==> src/rtl/cic_cfg_sequencer_pkg.sv <==
// Shared types for the CIC runtime-config sequencer: FSM states, error codes, word indices.
// Pure declarations, no logic.
package cic_cfg_pkg;

    typedef enum logic [2:0] {
        IDLE,
        DRAIN,
        SEND,
        WAIT_DONE,
        ERR
    } state_t;

    typedef enum logic [1:0] {
        ERR_NONE    = 2'd0,
        ERR_RANGE   = 2'd1,
        ERR_TIMEOUT = 2'd2
    } err_t;

    localparam logic [1:0] IDX_NUMSECS = 2'd0;
    localparam logic [1:0] IDX_DCEF    = 2'd1;
    localparam logic [1:0] IDX_SCALE   = 2'd2;

endpackage

==> src/rtl/cic_cfg_sequencer_if.sv <==
// Host request/status, sample-gate and CIC word-serial config signals of the sequencer.
// slave = sequencer side, master = host / source / CIC side.
interface cic_cfg_sequencer_if #(
    parameter int DW = 16
);
    logic          Cfg_Req;
    logic [DW-1:0] Cfg_NumSecs;
    logic [DW-1:0] Cfg_Dcef;
    logic [DW-1:0] Cfg_Scale;
    logic          Cfg_Busy;
    logic          Cfg_Done;
    logic [1:0]    Cfg_Err;
    logic          Src_Valid;
    logic          Gated_Valid;
    logic [15:0]   Drop_Cnt;
    logic          isConfig;
    logic [DW-1:0] Data_Config_Out;
    logic          isConfigACK;
    logic          isConfigDone;

    modport slave (
        input  Cfg_Req, Cfg_NumSecs, Cfg_Dcef, Cfg_Scale, Src_Valid, isConfigACK, isConfigDone,
        output Cfg_Busy, Cfg_Done, Cfg_Err, Gated_Valid, Drop_Cnt, isConfig, Data_Config_Out
    );

    modport master (
        output Cfg_Req, Cfg_NumSecs, Cfg_Dcef, Cfg_Scale, Src_Valid, isConfigACK, isConfigDone,
        input  Cfg_Busy, Cfg_Done, Cfg_Err, Gated_Valid, Drop_Cnt, isConfig, Data_Config_Out
    );

endinterface

==> src/rtl/cic_cfg_sequencer_timeout_cnt.sv <==
// Loadable down-counter; o_expire is high while the count sits at zero.
// Load has priority over decrement; the count holds at zero.
module cic_cfg_timeout_cnt #(
    parameter int W = 11
) (
    input  logic         CLK,
    input  logic         RST,
    input  logic         i_load,
    input  logic [W-1:0] i_load_val,
    input  logic         i_en,
    output logic         o_expire
);

    logic [W-1:0] r_cnt;

    always_ff @(posedge CLK) begin
        if (RST) begin
            r_cnt <= '0;
        end else if (i_load) begin
            r_cnt <= i_load_val;
        end else if (i_en && (r_cnt != '0)) begin
            r_cnt <= r_cnt - 1'b1;
        end
    end

    assign o_expire = (r_cnt == '0);

endmodule

==> src/rtl/cic_cfg_sequencer.sv <==
// Gates the sample stream, drains the CIC, then streams NUMSECS/DCEF/SCALE over the ACK/Done handshake.
// Request to Done: 1 + DRAIN_CYCLES + ACK/Done latency of the CIC; requests while busy are dropped.
module cic_cfg_sequencer
    import cic_cfg_pkg::*;
#(
    parameter int CIC_CONFIG_DATA_WIDTH = 16,
    parameter int CIC_MAX_NUMSECS       = 16,
    parameter int CIC_MAX_DCEF          = 16,
    parameter int DRAIN_CYCLES          = 64,
    parameter int TIMEOUT_CYCLES        = 1024
) (
    input  logic CLK,
    input  logic RST,
    cic_cfg_sequencer_if.slave bus
);

    localparam int DW      = CIC_CONFIG_DATA_WIDTH;
    localparam int CNT_MAX = (DRAIN_CYCLES > TIMEOUT_CYCLES) ? DRAIN_CYCLES : TIMEOUT_CYCLES;
    localparam int CNT_W   = $clog2(CNT_MAX) + 1;

    state_t        r_state;
    state_t        w_next;
    logic [DW-1:0] r_numsecs;
    logic [DW-1:0] r_dcef;
    logic [DW-1:0] r_scale;
    logic [1:0]    r_idx;
    err_t          r_err;
    logic          r_done;
    logic [15:0]   r_drop;

    logic             w_accept;
    logic             w_range_ok;
    logic             w_gate_en;
    logic             w_cfg_active;
    logic             w_idx_inc;
    logic             w_done_set;
    logic             w_err_set;
    err_t             w_err_code;
    logic             w_tmr_load;
    logic [CNT_W-1:0] w_tmr_val;
    logic             w_tmr_en;
    logic             w_tmr_exp;
    logic [DW-1:0]    w_word;

    assign w_accept   = (r_state == IDLE) && bus.Cfg_Req;
    assign w_range_ok = (bus.Cfg_NumSecs != '0) && (bus.Cfg_NumSecs <= DW'(CIC_MAX_NUMSECS)) &&
                        (bus.Cfg_Dcef    != '0) && (bus.Cfg_Dcef    <= DW'(CIC_MAX_DCEF));

    assign w_cfg_active = (r_state == SEND) || (r_state == WAIT_DONE);
    assign w_gate_en    = !((r_state == DRAIN) || w_cfg_active);
    assign w_tmr_en     = !w_gate_en;

    // One counter serves both the drain window and the SEND/WAIT_DONE watchdog.
    cic_cfg_timeout_cnt #(.W(CNT_W)) u_tmr (
        .CLK        (CLK),
        .RST        (RST),
        .i_load     (w_tmr_load),
        .i_load_val (w_tmr_val),
        .i_en       (w_tmr_en),
        .o_expire   (w_tmr_exp)
    );

    always_comb begin
        w_next     = r_state;
        w_idx_inc  = 1'b0;
        w_done_set = 1'b0;
        w_err_set  = 1'b0;
        w_err_code = ERR_NONE;
        w_tmr_load = 1'b0;
        w_tmr_val  = '0;
        case (r_state)
            IDLE: begin
                if (bus.Cfg_Req) begin
                    w_err_set = 1'b1;
                    if (w_range_ok) begin
                        w_next     = DRAIN;
                        w_tmr_load = 1'b1;
                        w_tmr_val  = CNT_W'(DRAIN_CYCLES - 1);
                    end else begin
                        w_next     = ERR;
                        w_err_code = ERR_RANGE;
                    end
                end
            end
            DRAIN: begin
                if (w_tmr_exp) begin
                    w_next     = SEND;
                    w_tmr_load = 1'b1;
                    w_tmr_val  = CNT_W'(TIMEOUT_CYCLES - 1);
                end
            end
            SEND: begin
                // Done before the last word was acknowledged is a CIC protocol violation.
                if (bus.isConfigDone || w_tmr_exp) begin
                    w_next     = ERR;
                    w_err_set  = 1'b1;
                    w_err_code = ERR_TIMEOUT;
                end else if (bus.isConfigACK) begin
                    if (r_idx == IDX_SCALE) begin
                        w_next = WAIT_DONE;
                    end else begin
                        w_idx_inc = 1'b1;
                    end
                end
            end
            WAIT_DONE: begin
                if (bus.isConfigDone) begin
                    w_next     = IDLE;
                    w_done_set = 1'b1;
                end else if (w_tmr_exp) begin
                    w_next     = ERR;
                    w_err_set  = 1'b1;
                    w_err_code = ERR_TIMEOUT;
                end
            end
            ERR:     w_next = IDLE;
            default: w_next = IDLE;
        endcase
    end

    always_ff @(posedge CLK) begin
        if (RST) begin
            r_state   <= IDLE;
            r_numsecs <= '0;
            r_dcef    <= '0;
            r_scale   <= '0;
            r_idx     <= IDX_NUMSECS;
            r_err     <= ERR_NONE;
            r_done    <= 1'b0;
            r_drop    <= '0;
        end else begin
            r_state <= w_next;
            r_done  <= w_done_set;
            if (w_err_set) begin
                r_err <= w_err_code;
            end
            if (w_accept) begin
                r_numsecs <= bus.Cfg_NumSecs;
                r_dcef    <= bus.Cfg_Dcef;
                r_scale   <= bus.Cfg_Scale;
                r_idx     <= IDX_NUMSECS;
            end else if (w_idx_inc) begin
                r_idx <= r_idx + 2'd1;
            end
            if (w_accept) begin
                r_drop <= '0;
            end else if (bus.Src_Valid && !w_gate_en && (r_drop != 16'hFFFF)) begin
                r_drop <= r_drop + 16'd1;
            end
        end
    end

    always_comb begin
        w_word = '0;
        if (w_cfg_active) begin
            case (r_idx)
                IDX_NUMSECS: w_word = r_numsecs;
                IDX_DCEF:    w_word = r_dcef;
                default:     w_word = r_scale;
            endcase
        end
    end

    assign bus.Gated_Valid     = bus.Src_Valid && w_gate_en;
    assign bus.Cfg_Busy        = (r_state != IDLE);
    assign bus.Cfg_Done        = r_done;
    assign bus.Cfg_Err         = r_err;
    assign bus.Drop_Cnt        = r_drop;
    assign bus.isConfig        = w_cfg_active;
    assign bus.Data_Config_Out = w_word;

endmodule

==> src/flat_wrapper.sv <==
// flat-port wrapper written by rule: the top's interface ports become plain ports
module cic_cfg_sequencer_flat import cic_cfg_pkg::*;
#(
    parameter int CIC_CONFIG_DATA_WIDTH = 16,
    parameter int CIC_MAX_NUMSECS       = 16,
    parameter int CIC_MAX_DCEF          = 16,
    parameter int DRAIN_CYCLES          = 64,
    parameter int TIMEOUT_CYCLES        = 1024
)
  (CLK, RST, bus_Cfg_Req, bus_Cfg_NumSecs, bus_Cfg_Dcef, bus_Cfg_Scale, bus_Src_Valid, bus_isConfigACK, bus_isConfigDone, bus_Cfg_Busy, bus_Cfg_Done, bus_Cfg_Err, bus_Gated_Valid, bus_Drop_Cnt, bus_isConfig, bus_Data_Config_Out);
  cic_cfg_sequencer_if #(.DW(16)) bus_i ();
  input  logic CLK;
  input  logic RST;
  input wire logic [$bits(bus_i.Cfg_Req)-1:0] bus_Cfg_Req;
  input wire logic [$bits(bus_i.Cfg_NumSecs)-1:0] bus_Cfg_NumSecs;
  input wire logic [$bits(bus_i.Cfg_Dcef)-1:0] bus_Cfg_Dcef;
  input wire logic [$bits(bus_i.Cfg_Scale)-1:0] bus_Cfg_Scale;
  input wire logic [$bits(bus_i.Src_Valid)-1:0] bus_Src_Valid;
  input wire logic [$bits(bus_i.isConfigACK)-1:0] bus_isConfigACK;
  input wire logic [$bits(bus_i.isConfigDone)-1:0] bus_isConfigDone;
  output wire logic [$bits(bus_i.Cfg_Busy)-1:0] bus_Cfg_Busy;
  output wire logic [$bits(bus_i.Cfg_Done)-1:0] bus_Cfg_Done;
  output wire logic [$bits(bus_i.Cfg_Err)-1:0] bus_Cfg_Err;
  output wire logic [$bits(bus_i.Gated_Valid)-1:0] bus_Gated_Valid;
  output wire logic [$bits(bus_i.Drop_Cnt)-1:0] bus_Drop_Cnt;
  output wire logic [$bits(bus_i.isConfig)-1:0] bus_isConfig;
  output wire logic [$bits(bus_i.Data_Config_Out)-1:0] bus_Data_Config_Out;
  assign bus_i.Cfg_Req = bus_Cfg_Req;
  assign bus_i.Cfg_NumSecs = bus_Cfg_NumSecs;
  assign bus_i.Cfg_Dcef = bus_Cfg_Dcef;
  assign bus_i.Cfg_Scale = bus_Cfg_Scale;
  assign bus_i.Src_Valid = bus_Src_Valid;
  assign bus_i.isConfigACK = bus_isConfigACK;
  assign bus_i.isConfigDone = bus_isConfigDone;
  assign bus_Cfg_Busy = bus_i.Cfg_Busy;
  assign bus_Cfg_Done = bus_i.Cfg_Done;
  assign bus_Cfg_Err = bus_i.Cfg_Err;
  assign bus_Gated_Valid = bus_i.Gated_Valid;
  assign bus_Drop_Cnt = bus_i.Drop_Cnt;
  assign bus_isConfig = bus_i.isConfig;
  assign bus_Data_Config_Out = bus_i.Data_Config_Out;
  cic_cfg_sequencer #(.CIC_CONFIG_DATA_WIDTH(CIC_CONFIG_DATA_WIDTH), .CIC_MAX_NUMSECS(CIC_MAX_NUMSECS), .CIC_MAX_DCEF(CIC_MAX_DCEF), .DRAIN_CYCLES(DRAIN_CYCLES), .TIMEOUT_CYCLES(TIMEOUT_CYCLES)) u_core (.CLK(CLK), .RST(RST), .bus(bus_i));
endmodule
==> config.mk <==
export PLATFORM = asap7
export DESIGN_NAME = cic_cfg_sequencer_flat
export DESIGN_NICKNAME = d
export VERILOG_FILES = /design/src/rtl/cic_cfg_sequencer_pkg.sv /design/src/rtl/cic_cfg_sequencer_if.sv /design/src/rtl/cic_cfg_sequencer_timeout_cnt.sv /design/src/rtl/cic_cfg_sequencer.sv /design/src/flat_wrapper.sv
export SDC_FILE = /design/constraint.sdc
export NUM_CORES = 1
export LEC_CHECK = 0
export ABC_CLOCK_PERIOD_IN_PS = 377
export BUFFER_PORTS_ARGS = -buffer_cell BUFx4_ASAP7_75t_R
export CAP_MARGIN = 20
export CORE_MARGIN = 2.5
export CORE_UTILIZATION = 44
export CORNER = TC
export CTS_CLUSTER_DIAMETER = 25
export DETAILED_ROUTE_END_ITERATION = 7
export PLACE_DENSITY = 0.68
export SLEW_MARGIN = 30
export SYNTH_ARGS = -nofsm -noshare
export SYNTH_HDL_FRONTEND = slang
export SYNTH_SLANG_ARGS = --single-unit
==> constraint.sdc <==
# times in ps, capacitances in fF
create_clock -name CLK -period 377 [get_ports CLK]
set_clock_uncertainty 5 [all_clocks]
set_input_delay 0 -clock CLK [delete_from_list [all_inputs] [get_ports CLK]]
set_output_delay 0 -clock CLK [all_outputs]
set_load 3 [all_outputs]
; Word level (Yosys, flattened, before mapping)
; Cells that the tools add are included.
[totals]
out_inout_bits = 38
word_cells = 85
ff_bits = 83
[op_classes]
n_addsub = 3
bitwise = 1
reduce_logical = 23
n_lt_le_gt_ge = 2
n_eq_ne = 11
mux = 36
[ops]
columns = operator, n
row1 = $mux W11, 3
row2 = $le A16 B5 Y1 const B, 2
row3 = $pmux W16 S2, 1
row4 = $reduce_bool A16 Y1, 2
row5 = $mux W3, 8
row6 = $pmux W11 S2, 1
row7 = $add A16 B1 Y16 const B, 1
row8 = $mux W16, 1
row9 = $ne A16 B16 Y1 const B, 1
row10 = $mux W1, 12
row11 = $pmux W3 S4, 1
row12 = $logic_not A11 Y1, 1
row13 = $reduce_bool A11 Y1, 1
row14 = $sub A11 B1 Y11 const B, 1
row15 = $mux W10, 1
row16 = $logic_and A1 B1 Y1, 8
row17 = $mux W2, 4
row18 = $eq A3 B2 Y1 const B, 2
row19 = $mux W6, 1
row20 = $ne A3 B3 Y1 const B, 2
row21 = $pmux W2 S3, 1
row22 = $reduce_and A5 Y1, 1
row23 = $reduce_or A2 Y1, 2
row24 = $eq A3 B1 Y1 const B, 1
row25 = other kinds (15), 17

; Logic depth before layout (Yosys ltp)
; Gate-level depths: netlist of run 1.
[depth]
word_depth = 8
depth_mapped = 7
ltp_nobuf = 5

; By module
; From an unflattened synthesis of run 1, not the netlist that was laid out.
[unflattened]
cells_unflattened = 515
area_unflattened_um2 = 64.531
[modules_own_cells]
columns = module, seq_area_each_um2, area_per_inst_um2, n_inst, cells_each
row1 = cic_cfg_sequencer, 20.995, 53.086, 1, 423
row2 = cic_cfg_timeout_cnt, 3.208, 11.445, 1, 92

; Least setup slack after synthesis of run 1
; No wires, ideal clock.
[synth_timing]
kind = register to register
from = reg u_core.r_drop[0], in the netlist u_core.bus.Drop_Cnt[0]
to = reg u_core.r_drop[15], in the netlist u_core.bus.Drop_Cnt[15]
arrival_time_ps = 266.2
setup_time_ps = 20.8
path_stages_with_launch = 7
n_path_buf = 1
slack_ps = 85.0
path_cell_list = DFFHQNx1 > BUFx6f > OR5x1 > OR3x1 > OR4x1 > OR3x1 > AOI21x1
[synth_between]
elab_chain_cells = 2
elab_cells_between_ends = 3
[synth_rtl]
columns = item, line
row1 = start: declaration, cic_cfg_sequencer.sv:29  ; logic [15:0] r_drop;
row2 = start signal: assignment, cic_cfg_sequencer.sv:148  ; r_drop <= r_drop + 16'd1;
row3 = branches (longest 2 deep; another with $add A16 B1 Y16), n/a
; Parallel ways; which one is timed is not known.
; A chain may end at the register's enable or synchronous reset.

; Worst setup path in the final report of run 1
[layout_timing]
from = reg u_core.r_state[2]
to = reg u_core.r_dcef[2]
[layout_between]
elab_chain_cells = 2
[layout_rtl]
columns = item, line
row1 = start: declaration, cic_cfg_sequencer.sv:21  ; state_t r_state;
row2 = start signal: assignment, cic_cfg_sequencer.sv:132  ; r_state <= w_next;
row3 = $logic_not A3 Y1, cic_cfg_sequencer.sv:45  ; assign w_accept = (r_state == IDLE) && bus.Cfg_Req;
row4 = $logic_and A1 B1 Y1, cic_cfg_sequencer.sv:45
row5 = end signal: assignment, cic_cfg_sequencer.sv:139  ; r_dcef <= bus.Cfg_Dcef;
row6 = end: declaration, cic_cfg_sequencer.sv:24  ; logic [DW-1:0] r_dcef;
; Every way passes these cells.

==> results of run 1 <==
## flip-flops by register name (all words and copies together) (netlist names)
| signal | count |
|---|---|
| u_core.bus.Drop_Cnt | 16 |
| u_core.r_dcef | 16 |
| u_core.r_numsecs | 16 |
| u_core.r_scale | 16 |
| u_core.u_tmr.r_cnt | 11 |
| u_core.r_state | 3 |
| u_core.bus.Cfg_Err | 2 |
| u_core.r_idx | 2 |
| u_core.bus.Cfg_Done | 1 |
## worst max-delay path, cell delays in order (launching register included)
cell      delay, ps
DFFHQNx1         84
AND3x1           51
NAND2x1          28
BUFx6f           40
OR2x2            47
OA211x2          36
## cell type report
class | instances | area share [%]
Tap cell | 86 | 3.03
Clock buffer | 13 | 1.96
Sequential cell | 83 | 29.3
Inverter | 49 | 2.59
Clock inverter | 3 | 0.264
Multi-Input combinational cell | 321 | 40.4
Timing Repair Buffer | 216 | 22.5
## layer usage
metal / wire [um] / vias to the layer above / share of wire [%]
M1: - / 2078 / -
M2: 551 / 2735 / 36
M3: 732 / 261 / 47
M4: 191 / 60 / 12
M5: 72 / 0 / 4.7
M6: 0 / 0 / 0
M7: 0 / - / 0
## per-stage QoR
step                worst slack (ps)  cells
floorplan                       85.0    484
global placement                64.9    636
detailed placement              59.3    636
CTS                             62.8    759
global route                    39.3    771
finish                          37.9    771
## cell families after synthesis
family / Yosys count
AOI/OAI and AO/OA: 134
DFF: 83
buffers and inverters: 80
and+or+nand+nor: 177
xor gates and xnor gates: 10
## where the power goes
| group | leakage [uW] | switching, uW | total (uW) | internal [uW] |
|---|---|---|---|---|
| Sequential | 0.0186 | 55.2 | 441 | 386 |
| Clock | 0.00229 | 90.9 | 173 | 82.5 |
| Combinational | 0.0575 | 252 | 523 | 271 |
| Total | 0.0783 | 398 | 1140 | 739 |
## cell usage in the layout, fill, tap and decap left out, drive strengths merged, types with 3 or more instances in the layout
cell type,Yosys,routed
XNOR2,5,5
INV,49,52
DFFHQN,83,83
NAND3,3,3
AND2,16,16
OR5,3,3
BUF,31,229
AO21,5,5
OA21,26,26
OAI21,10,10
AND3,18,18
XOR2,5,5
NAND2,55,55
OR3,11,11
OR2,25,25
OR4,11,11
AND5,4,4
AND4,8,8
NOR2,21,21
OA211,75,75
AOI21,12,12
## path summary, 6_finish.rpt
kind	cells past startpoint	from	slack [ps]	end
max	5	u_core.r_state[2]	38	u_core.r_dcef[2]
min	4	bus_Cfg_Scale[5]	2	u_core.r_scale[5]
max reg2reg	5	u_core.r_state[2]	38	u_core.r_dcef[2]
min reg2reg	1	u_core.bus.Drop_Cnt[7]	51	u_core.bus.Drop_Cnt[7]
==> qor.yml, run 1 <==
synth_top_area_share_pct: 38.9
end_kind: "register"
final_area_um2: 82.7
track_usage_pct: 6.45
synth.most_common_cell: "DFFHQNx1"
fin_util_pct: 60.3
drive_gt1_share_pct: 56.4
p_total_uw: 1140
timing.final.crit_share_pct: 90.0
vias_per_cell: 6.66
die_w_um: 16.9
synthToLayoutAreaGrowth_pct: 33.1
final_net_count: 734
cts_tree: "done"
ys_types: 30
grt_pass1_wl_um: 2370
ioPinCount: 92
setup_viol: 0
worst_ep_required_time_ps: 431
ys.flop_type: "DFFHQNx1"
crit_arrival_ps: 393
cts_resized: 0
num_vias: 5134
clk_pin_slew_ps: 26
synth_compound_area_share_pct: 24.9
drt-pass1-iter-count: 4
min_period_ps: 339
antennaDiodeCount: 0
synth_comb_area_leader: "simple AND/OR/NAND/NOR gates"
netlist_area_um2: 62.1
hold_slack_ps: 2.20
synth.area.top_cells: "DFFHQNx1 (39%), OA211x2 (14%), NAND2x1 (7.7%)"
synth_simple_gate_area_share_pct: 26.3
grt_max_degree: 69
p_leak_uw: 0.0783
ys_top_cells_by_count: "DFFHQNx1 (83), OA211x2 (75), NAND2x1 (55)"
place.gp.congestion: 0.536
cp_max_fo: 68
wl_um: 1550
fp.coreArea_um2: 137
ys_seq_elements: 83
placement.cell_area_um2: 72.2
postCtsHoldBufs: 107
cap_violations: 0
ir_drop_mv: 4.92
m2_usage_pct: 12.7
grt.overflow.total: 0
status: "completed"
hold_viol: 0
synth_fa_ha_area_share_pct: 0
worstSetupPathType: "reg2reg"
synth-warning-count: 1
fill_cells: 706
worstHoldPathType: "in2reg"
slew_headroom_pct: 52.9
synth_nets: 538
dpl.hpwl_um: 1090
top_usage_layer: "M2"
post-cts-setup-buffers: 0
cts-buffers-inserted: 9
die-height_um: 16.9
synthCells: 484
powerDensity_nw_per_um2: 13700
gr-usage-m3_pct: 12.6
die_area_um2: 285
grt_pass1_vias: 4757
avgRoutedWirePerCell_um: 2.01
synth-xor-area-share_pct: 2.58
std_cell_rows: 43
timing.fmax_ghz: 2.95
dr.first_iter.drc_count: 157
htree_levels: 3
ys_seq_area_share_pct: 38.9
port_buffers: 91
clock_latency_ps: 65
ant_nets: 0
cts_root_buf: "BUFx4"
rsz0062_at_grt: "false"
route.detailed.drc: 0
clock_sinks: 83
worstMarginPinSlew_ps: 151
syn_avg_cell_area_um2: 0.128
seq_area_um2: 24.2
gr-usage-m4_pct: 3.78
initial_utilization_pct: 45.3
ys_async_sr_fraction_pct: 0
start_kind: "register"
cts.path.max_buffers: 2
slew_violations: 0
multi_input_area_um2: 33.4
fin_setup_tns_ps: 0
synth_top_area_cell: "DFFHQNx1"
No activity file was read; power rests on OpenSTA's default activity.
==> run 2, diff against run 1 <==
--- a/config.mk
+++ b/config.mk
@@ -5,7 +5,7 @@
 export SDC_FILE = /design/constraint.sdc
 export NUM_CORES = 1
 export LEC_CHECK = 0
-export ABC_CLOCK_PERIOD_IN_PS = 377
+export ABC_CLOCK_PERIOD_IN_PS = 420
 export BUFFER_PORTS_ARGS = -buffer_cell BUFx4_ASAP7_75t_R
 export CAP_MARGIN = 20
 export CORE_MARGIN = 2.5
@@ -13,6 +13,7 @@
 export CORNER = TC
 export CTS_CLUSTER_DIAMETER = 25
 export DETAILED_ROUTE_END_ITERATION = 7
+export MAX_ROUTING_LAYER = M5
 export PLACE_DENSITY = 0.68
 export SLEW_MARGIN = 30
 export SYNTH_ARGS = -nofsm -noshare
==> constraint.sdc (replaced) <==
# times in ps, capacitances in fF
create_clock -name CLK -period 420 [get_ports CLK]
set_clock_uncertainty 5 [all_clocks]
set_input_delay 0 -clock CLK [delete_from_list [all_inputs] [get_ports CLK]]
set_output_delay 0 -clock CLK [all_outputs]
set_load 3 [all_outputs]
==> run 2 against run 1 <==
Effect of this change:
- sequential share of layout area shrank 0.067 points
- count of clock-buffer cells in the layout decreased by 1
- die area is the same
- total power down 9.8%
- core utilization is 0.14 points higher
- hold slack gained 1.9 ps
- combinational power down 10%
- worst setup slack gained 42 ps
==> qor.yml, run 2 (synthesized netlist as in run 1, its figures left out) <==
end_kind: "register"
grt_max_degree: 54
cp_max_fo: 46
worstSetupPathType: "reg2reg"
avgRoutedWirePerCell_um: 1.97
initial_utilization_pct: 45.3
slowest_delay_ps: 84
worstMarginPinSlew_ps: 138
ioPinCount: 92
final_cell_mix: "BUFx2 (123), BUFx4 (100), DFFHQNx1 (83)"
fin_cells: 774
clock_latency_ps: 65
antennaDiodeCount: 0
dpl.hpwl_um: 1080
timing.final.crit_share_pct: 81.1
cts.path.max_buffers: 2
wl_um: 1520
num_vias: 5054
seq_area_um2: 24.2
dp.cells: 635
die-height_um: 16.9
fp.coreArea_um2: 137
min_period_ps: 340
slew_headroom_pct: 56.9
die_area_um2: 285
timing.fmax_ghz: 2.94
p_total_uw: 1030
std_cell_rows: 43
hold_viol: 0
p_leak_uw: 0.0786
drt-pass1-iter-count: 4
final_net_count: 737
cts-buffers-inserted: 9
setup_viol: 0
die_w_um: 16.9
cts_tree: "done"
cap_violations: 0
powerDensity_nw_per_um2: 12400
worstHoldPathType: "in2reg"
drive_gt1_share_pct: 56.5
multi_input_area_um2: 33.4
hold_depth: 4
cts_root_buf: "BUFx4"
ant_nets: 0
synthToLayoutAreaGrowth_pct: 33.4
grt.overflow.total: 0
start_kind: "register"
status: "completed"
crit_chain: "AND3x1, NAND2x1, BUFx3, NAND2x1, OA211x2, BUFx2"
critPathSlowestCell: "DFFHQNx1"
path_common_cell: "NAND2x1"
dr.first_iter.drc_count: 182
vias_per_cell: 6.53
route.detailed.drc: 0
htree_levels: 3
slew_violations: 0
clk_pin_slew_ps: 28
fin_setup_tns_ps: 0
port_buffers: 91
grt_pass1_vias: 4830
cts_resized: 0
ir_drop_mv: 4.02
worst_ep_required_time_ps: 469
clock_sinks: 83
rsz0062_at_grt: "false"
fill_cells: 732
crit_arrival_ps: 389
reg2regPathDepth: 6
layout_commonest_cell: "BUFx2"
grt_pass1_wl_um: 2350
place.gp.congestion: 0.591
track_usage_pct: 8.34
fin_util_pct: 60.4
-- run 2: cell count changes in the layout (fill, tap and decap cells not counted), sizes merged --
| cell | delta |
|---|---|
| BUF | +2 |
| INV | +1 |
-- run 2: cell type report --
class / count / area share [%]
timing repair buffer: 219 / 22.5
sequential: 83 / 29.2
tap: 86 / 3.02
multi-input combinational: 321 / 40.3
clock buffer: 12 / 1.92
inverter: 49 / 2.58
clock inverter: 4 / 0.422
-- run 2: metal layers --
metal / global-route usage, % / share of wire (%) / routed length, um
M2: 12.9 / 36 / 546
M3: 12.4 / 47 / 713
M4: 3.74 / 13 / 195
M5: 2.31 / 4.4 / 67
M6: - / 0 / 0
M7: - / 0 / 0
-- run 2: worst max-delay path: cells and delay by family (launching register included) --
kind	cells	cell delay (ps)
flops	1	84
buf+inv	2	83
compound gates	1	31
simple gates	3	111
-- run 2: repair_timing --
action                                 4_1_cts  5_1_grt
hold buffers                               116        7
endpoints found under the hold margin       64        7
setup buffers                                0        0
-- run 2: report_power, final --
part | switching, uW | internal [uW]
Sequential | 49.1 | 346
Clock | 85.6 | 75.8
Combinational | 226 | 243
-- run 2: per-stage QoR --
stage	setup WS (ps)	area (um^2)	hold slack, ps
finish	79.5	82.9	4.10
detailed placement	90.5	72.0	26.0
global route	67.0	82.9	0.884
global placement	94.2	72.0	25.3
CTS	86.9	82.4	0.00825
floorplan	128	62.1	-3.15
-- run 2: final timing paths --
| check | startpoint | end | slack (ps) |
|---|---|---|---|
| worst max-delay path | u_core.r_state[2] | u_core.r_scale[2] | 80 |
| worst min-delay path | bus_Cfg_Dcef[10] | u_core.r_dcef[10] | 4 |
| worst max register to register | u_core.r_state[2] | u_core.r_scale[2] | 80 |
| worst min register to register | u_core.bus.Drop_Cnt[7] | u_core.bus.Drop_Cnt[7] | 52 |
==> run 3, diff against run 2 <==
--- a/config.mk
+++ b/config.mk
@@ -5,7 +5,7 @@
 export SDC_FILE = /design/constraint.sdc
 export NUM_CORES = 1
 export LEC_CHECK = 0
-export ABC_CLOCK_PERIOD_IN_PS = 420
+export ABC_CLOCK_PERIOD_IN_PS = 350
 export BUFFER_PORTS_ARGS = -buffer_cell BUFx4_ASAP7_75t_R
 export CAP_MARGIN = 20
 export CORE_MARGIN = 2.5
==> constraint.sdc (replaced) <==
# times in ps, capacitances in fF
create_clock -name CLK -period 350 [get_ports CLK]
set_clock_uncertainty 5 [all_clocks]
set_input_delay 0 -clock CLK [delete_from_list [all_inputs] [get_ports CLK]]
set_output_delay 0 -clock CLK [all_outputs]
set_load 3 [all_outputs]
==> run 3 against run 2 <==
Effect of this change:
- final cell count did not move
- sequential power grew 19%
- total power is 23% higher
- clock power rose by 31%
- critical path depth is the same
==> qor.yml, run 3 (synthesized netlist as in run 1, its figures left out) <==
hold_viol: 0
wl_m3_um: 732
worstSetupPathDepth: 6
wl_um: 1550
fill_cells: 716
route.detailed.drc: 0
worstHoldStart: "bus_Cfg_NumSecs[1]"
clock_sinks: 83
die_area_um2: 285
ioPinCount: 92
avgRoutedWirePerCell_um: 2.01
grt_pass1_wl_um: 2400
grt_max_degree: 82
grt_pass1_vias: 4829
ir_drop_mv: 5.58
die-height_um: 16.9
r2r-start: "u_core.r_state[0]"
fp.coreArea_um2: 137
slew_headroom_pct: 57.3
dr.first_iter.drc_count: 149
grt.overflow.total: 0
cp_max_fo: 81
routed.top_layer: "M5"
p_total_uw: 1260
initial_utilization_pct: 45.3
ant_nets: 0
synthToLayoutAreaGrowth_pct: 34.3
place_ws_ps: 47.0
start_kind: "register"
port_buffers: 91
cts_resized: 0
setup_ws_ps: 11.2
routed-wl-m4_um: 196
setup.worst_path.end: "u_core.r_scale[11]"
timing.final.crit_share_pct: 96.8
critPathSlowestCell: "DFFHQNx1"
crit_arrival_ps: 388
worstSetupPathType: "reg2reg"
num_vias: 5094
cts_tree: "done"
dpl.hpwl_um: 1090
clk_pin_slew_ps: 26
vias_per_cell: 6.58
critPathBufInv: 2
clock_latency_ps: 65
rr_endpoint: "u_core.r_scale[11]"
wl_m2_um: 554
cts.path.max_buffers: 2
cts-buffers-inserted: 9
crit_chain: "AND3x1, NAND2x1, BUFx10, NAND2x1, OA211x2, BUFx2"
worstMarginPinSlew_ps: 136
status: "completed"
rsz0062_at_grt: "false"
track_usage_pct: 8.50
worst-r2r-setup-slack_ps: 11
worstHoldPathType: "in2reg"
htree_levels: 3
place.gp.congestion: 0.600
reg2regPathDepth: 6
fin_util_pct: 60.8
path_common_cell: "NAND2x1"
powerDensity_nw_per_um2: 15100
std_cell_rows: 43
setup_viol: 0
slowest_delay_ps: 78
cap_violations: 0
p_leak_uw: 0.0799
critPathLaunch: "u_core.r_state[0]"
final_net_count: 738
slew_violations: 0
antennaDiodeCount: 0
cts_root_buf: "BUFx4"
final_cell_mix: "BUFx2 (122), BUFx4 (100), DFFHQNx1 (83)"
fin_setup_tns_ps: 0
drive_gt1_share_pct: 56.5
cp_top_family: "simple AND/OR/NAND/NOR gates"
die_w_um: 16.9
timing.fmax_ghz: 2.95
layout_commonest_cell: "BUFx2"
min_period_ps: 339
worst_ep_required_time_ps: 399
end_kind: "register"
drt-pass1-iter-count: 4
[run 3: changes by cell type in the layout (fill, tap and decap cells not counted)]
cell	previous run	this run
BUFx10	0	1
INVx5	2	0
BUFx2	123	122
BUFx4f	2	1
BUFx24	1	2
BUFx6f	0	2
[run 3: what timing repair did]
action                     CTS  global route
setup buffers                0             0
hold endpoints to repair    64             8
setup endpoints to repair    0             0
hold buffers               113             8
[run 3: where the power goes]
group	switching (uW)	internal, uW
Combinational	276	301
Clock	98.2	113
Sequential	55.5	415
[run 3: area by class of cell]
class                      count  area (um^2)  share of cell area, %
timing repair buffer         220         19.0                   22.8
clock inverter                 2        0.146                  0.175
multi-input combinational    321         33.4                   40.1
inverter                      49         2.14                   2.57
clock buffer                  13         1.98                   2.38
sequential                    83         24.2                   29.0
tap                           86         2.51                   3.00
[run 3: worst reg2reg max path: stages, from the launching register on]
cell and delay, ps:
DFFHQNx1 78, AND3x1 53, NAND2x1 33, BUFx10 42, NAND2x1 67, OA211x2 31, BUFx2 19
[run 3: worst min-delay path by stage]
stage,to,cells after the start
2_1_floorplan,u_core.bus.Cfg_Done,1
3_3_place_gp,u_core.u_tmr.r_cnt[3],2
3_5_place_dp,u_core.u_tmr.r_cnt[4],2
4_1_cts,u_core.r_scale[3],4
5_1_grt,u_core.r_numsecs[1],4
6_report,u_core.r_numsecs[1],4
[run 3: metrics by stage]
stage | hold slack (ps) | cells | instance area (um^2)
after floorplan | -3.15 | 484 | 62.1
after global placement | 24.8 | 638 | 72.5
after detailed placement | 25.6 | 638 | 72.5
after CTS | 0.0241 | 766 | 82.9
after global routing | 0.142 | 774 | 83.5
final | 3.86 | 774 | 83.5
[run 3: metal layers]
| layer | track usage, % | up-vias |
|---|---|---|
| M1 | - | 2085 |
| M2 | 13.1 | 2706 |
| M3 | 12.8 | 248 |
| M4 | 3.93 | 55 |
| M5 | 2.11 | 0 |
| M6 | - | 0 |
| M7 | - | - |
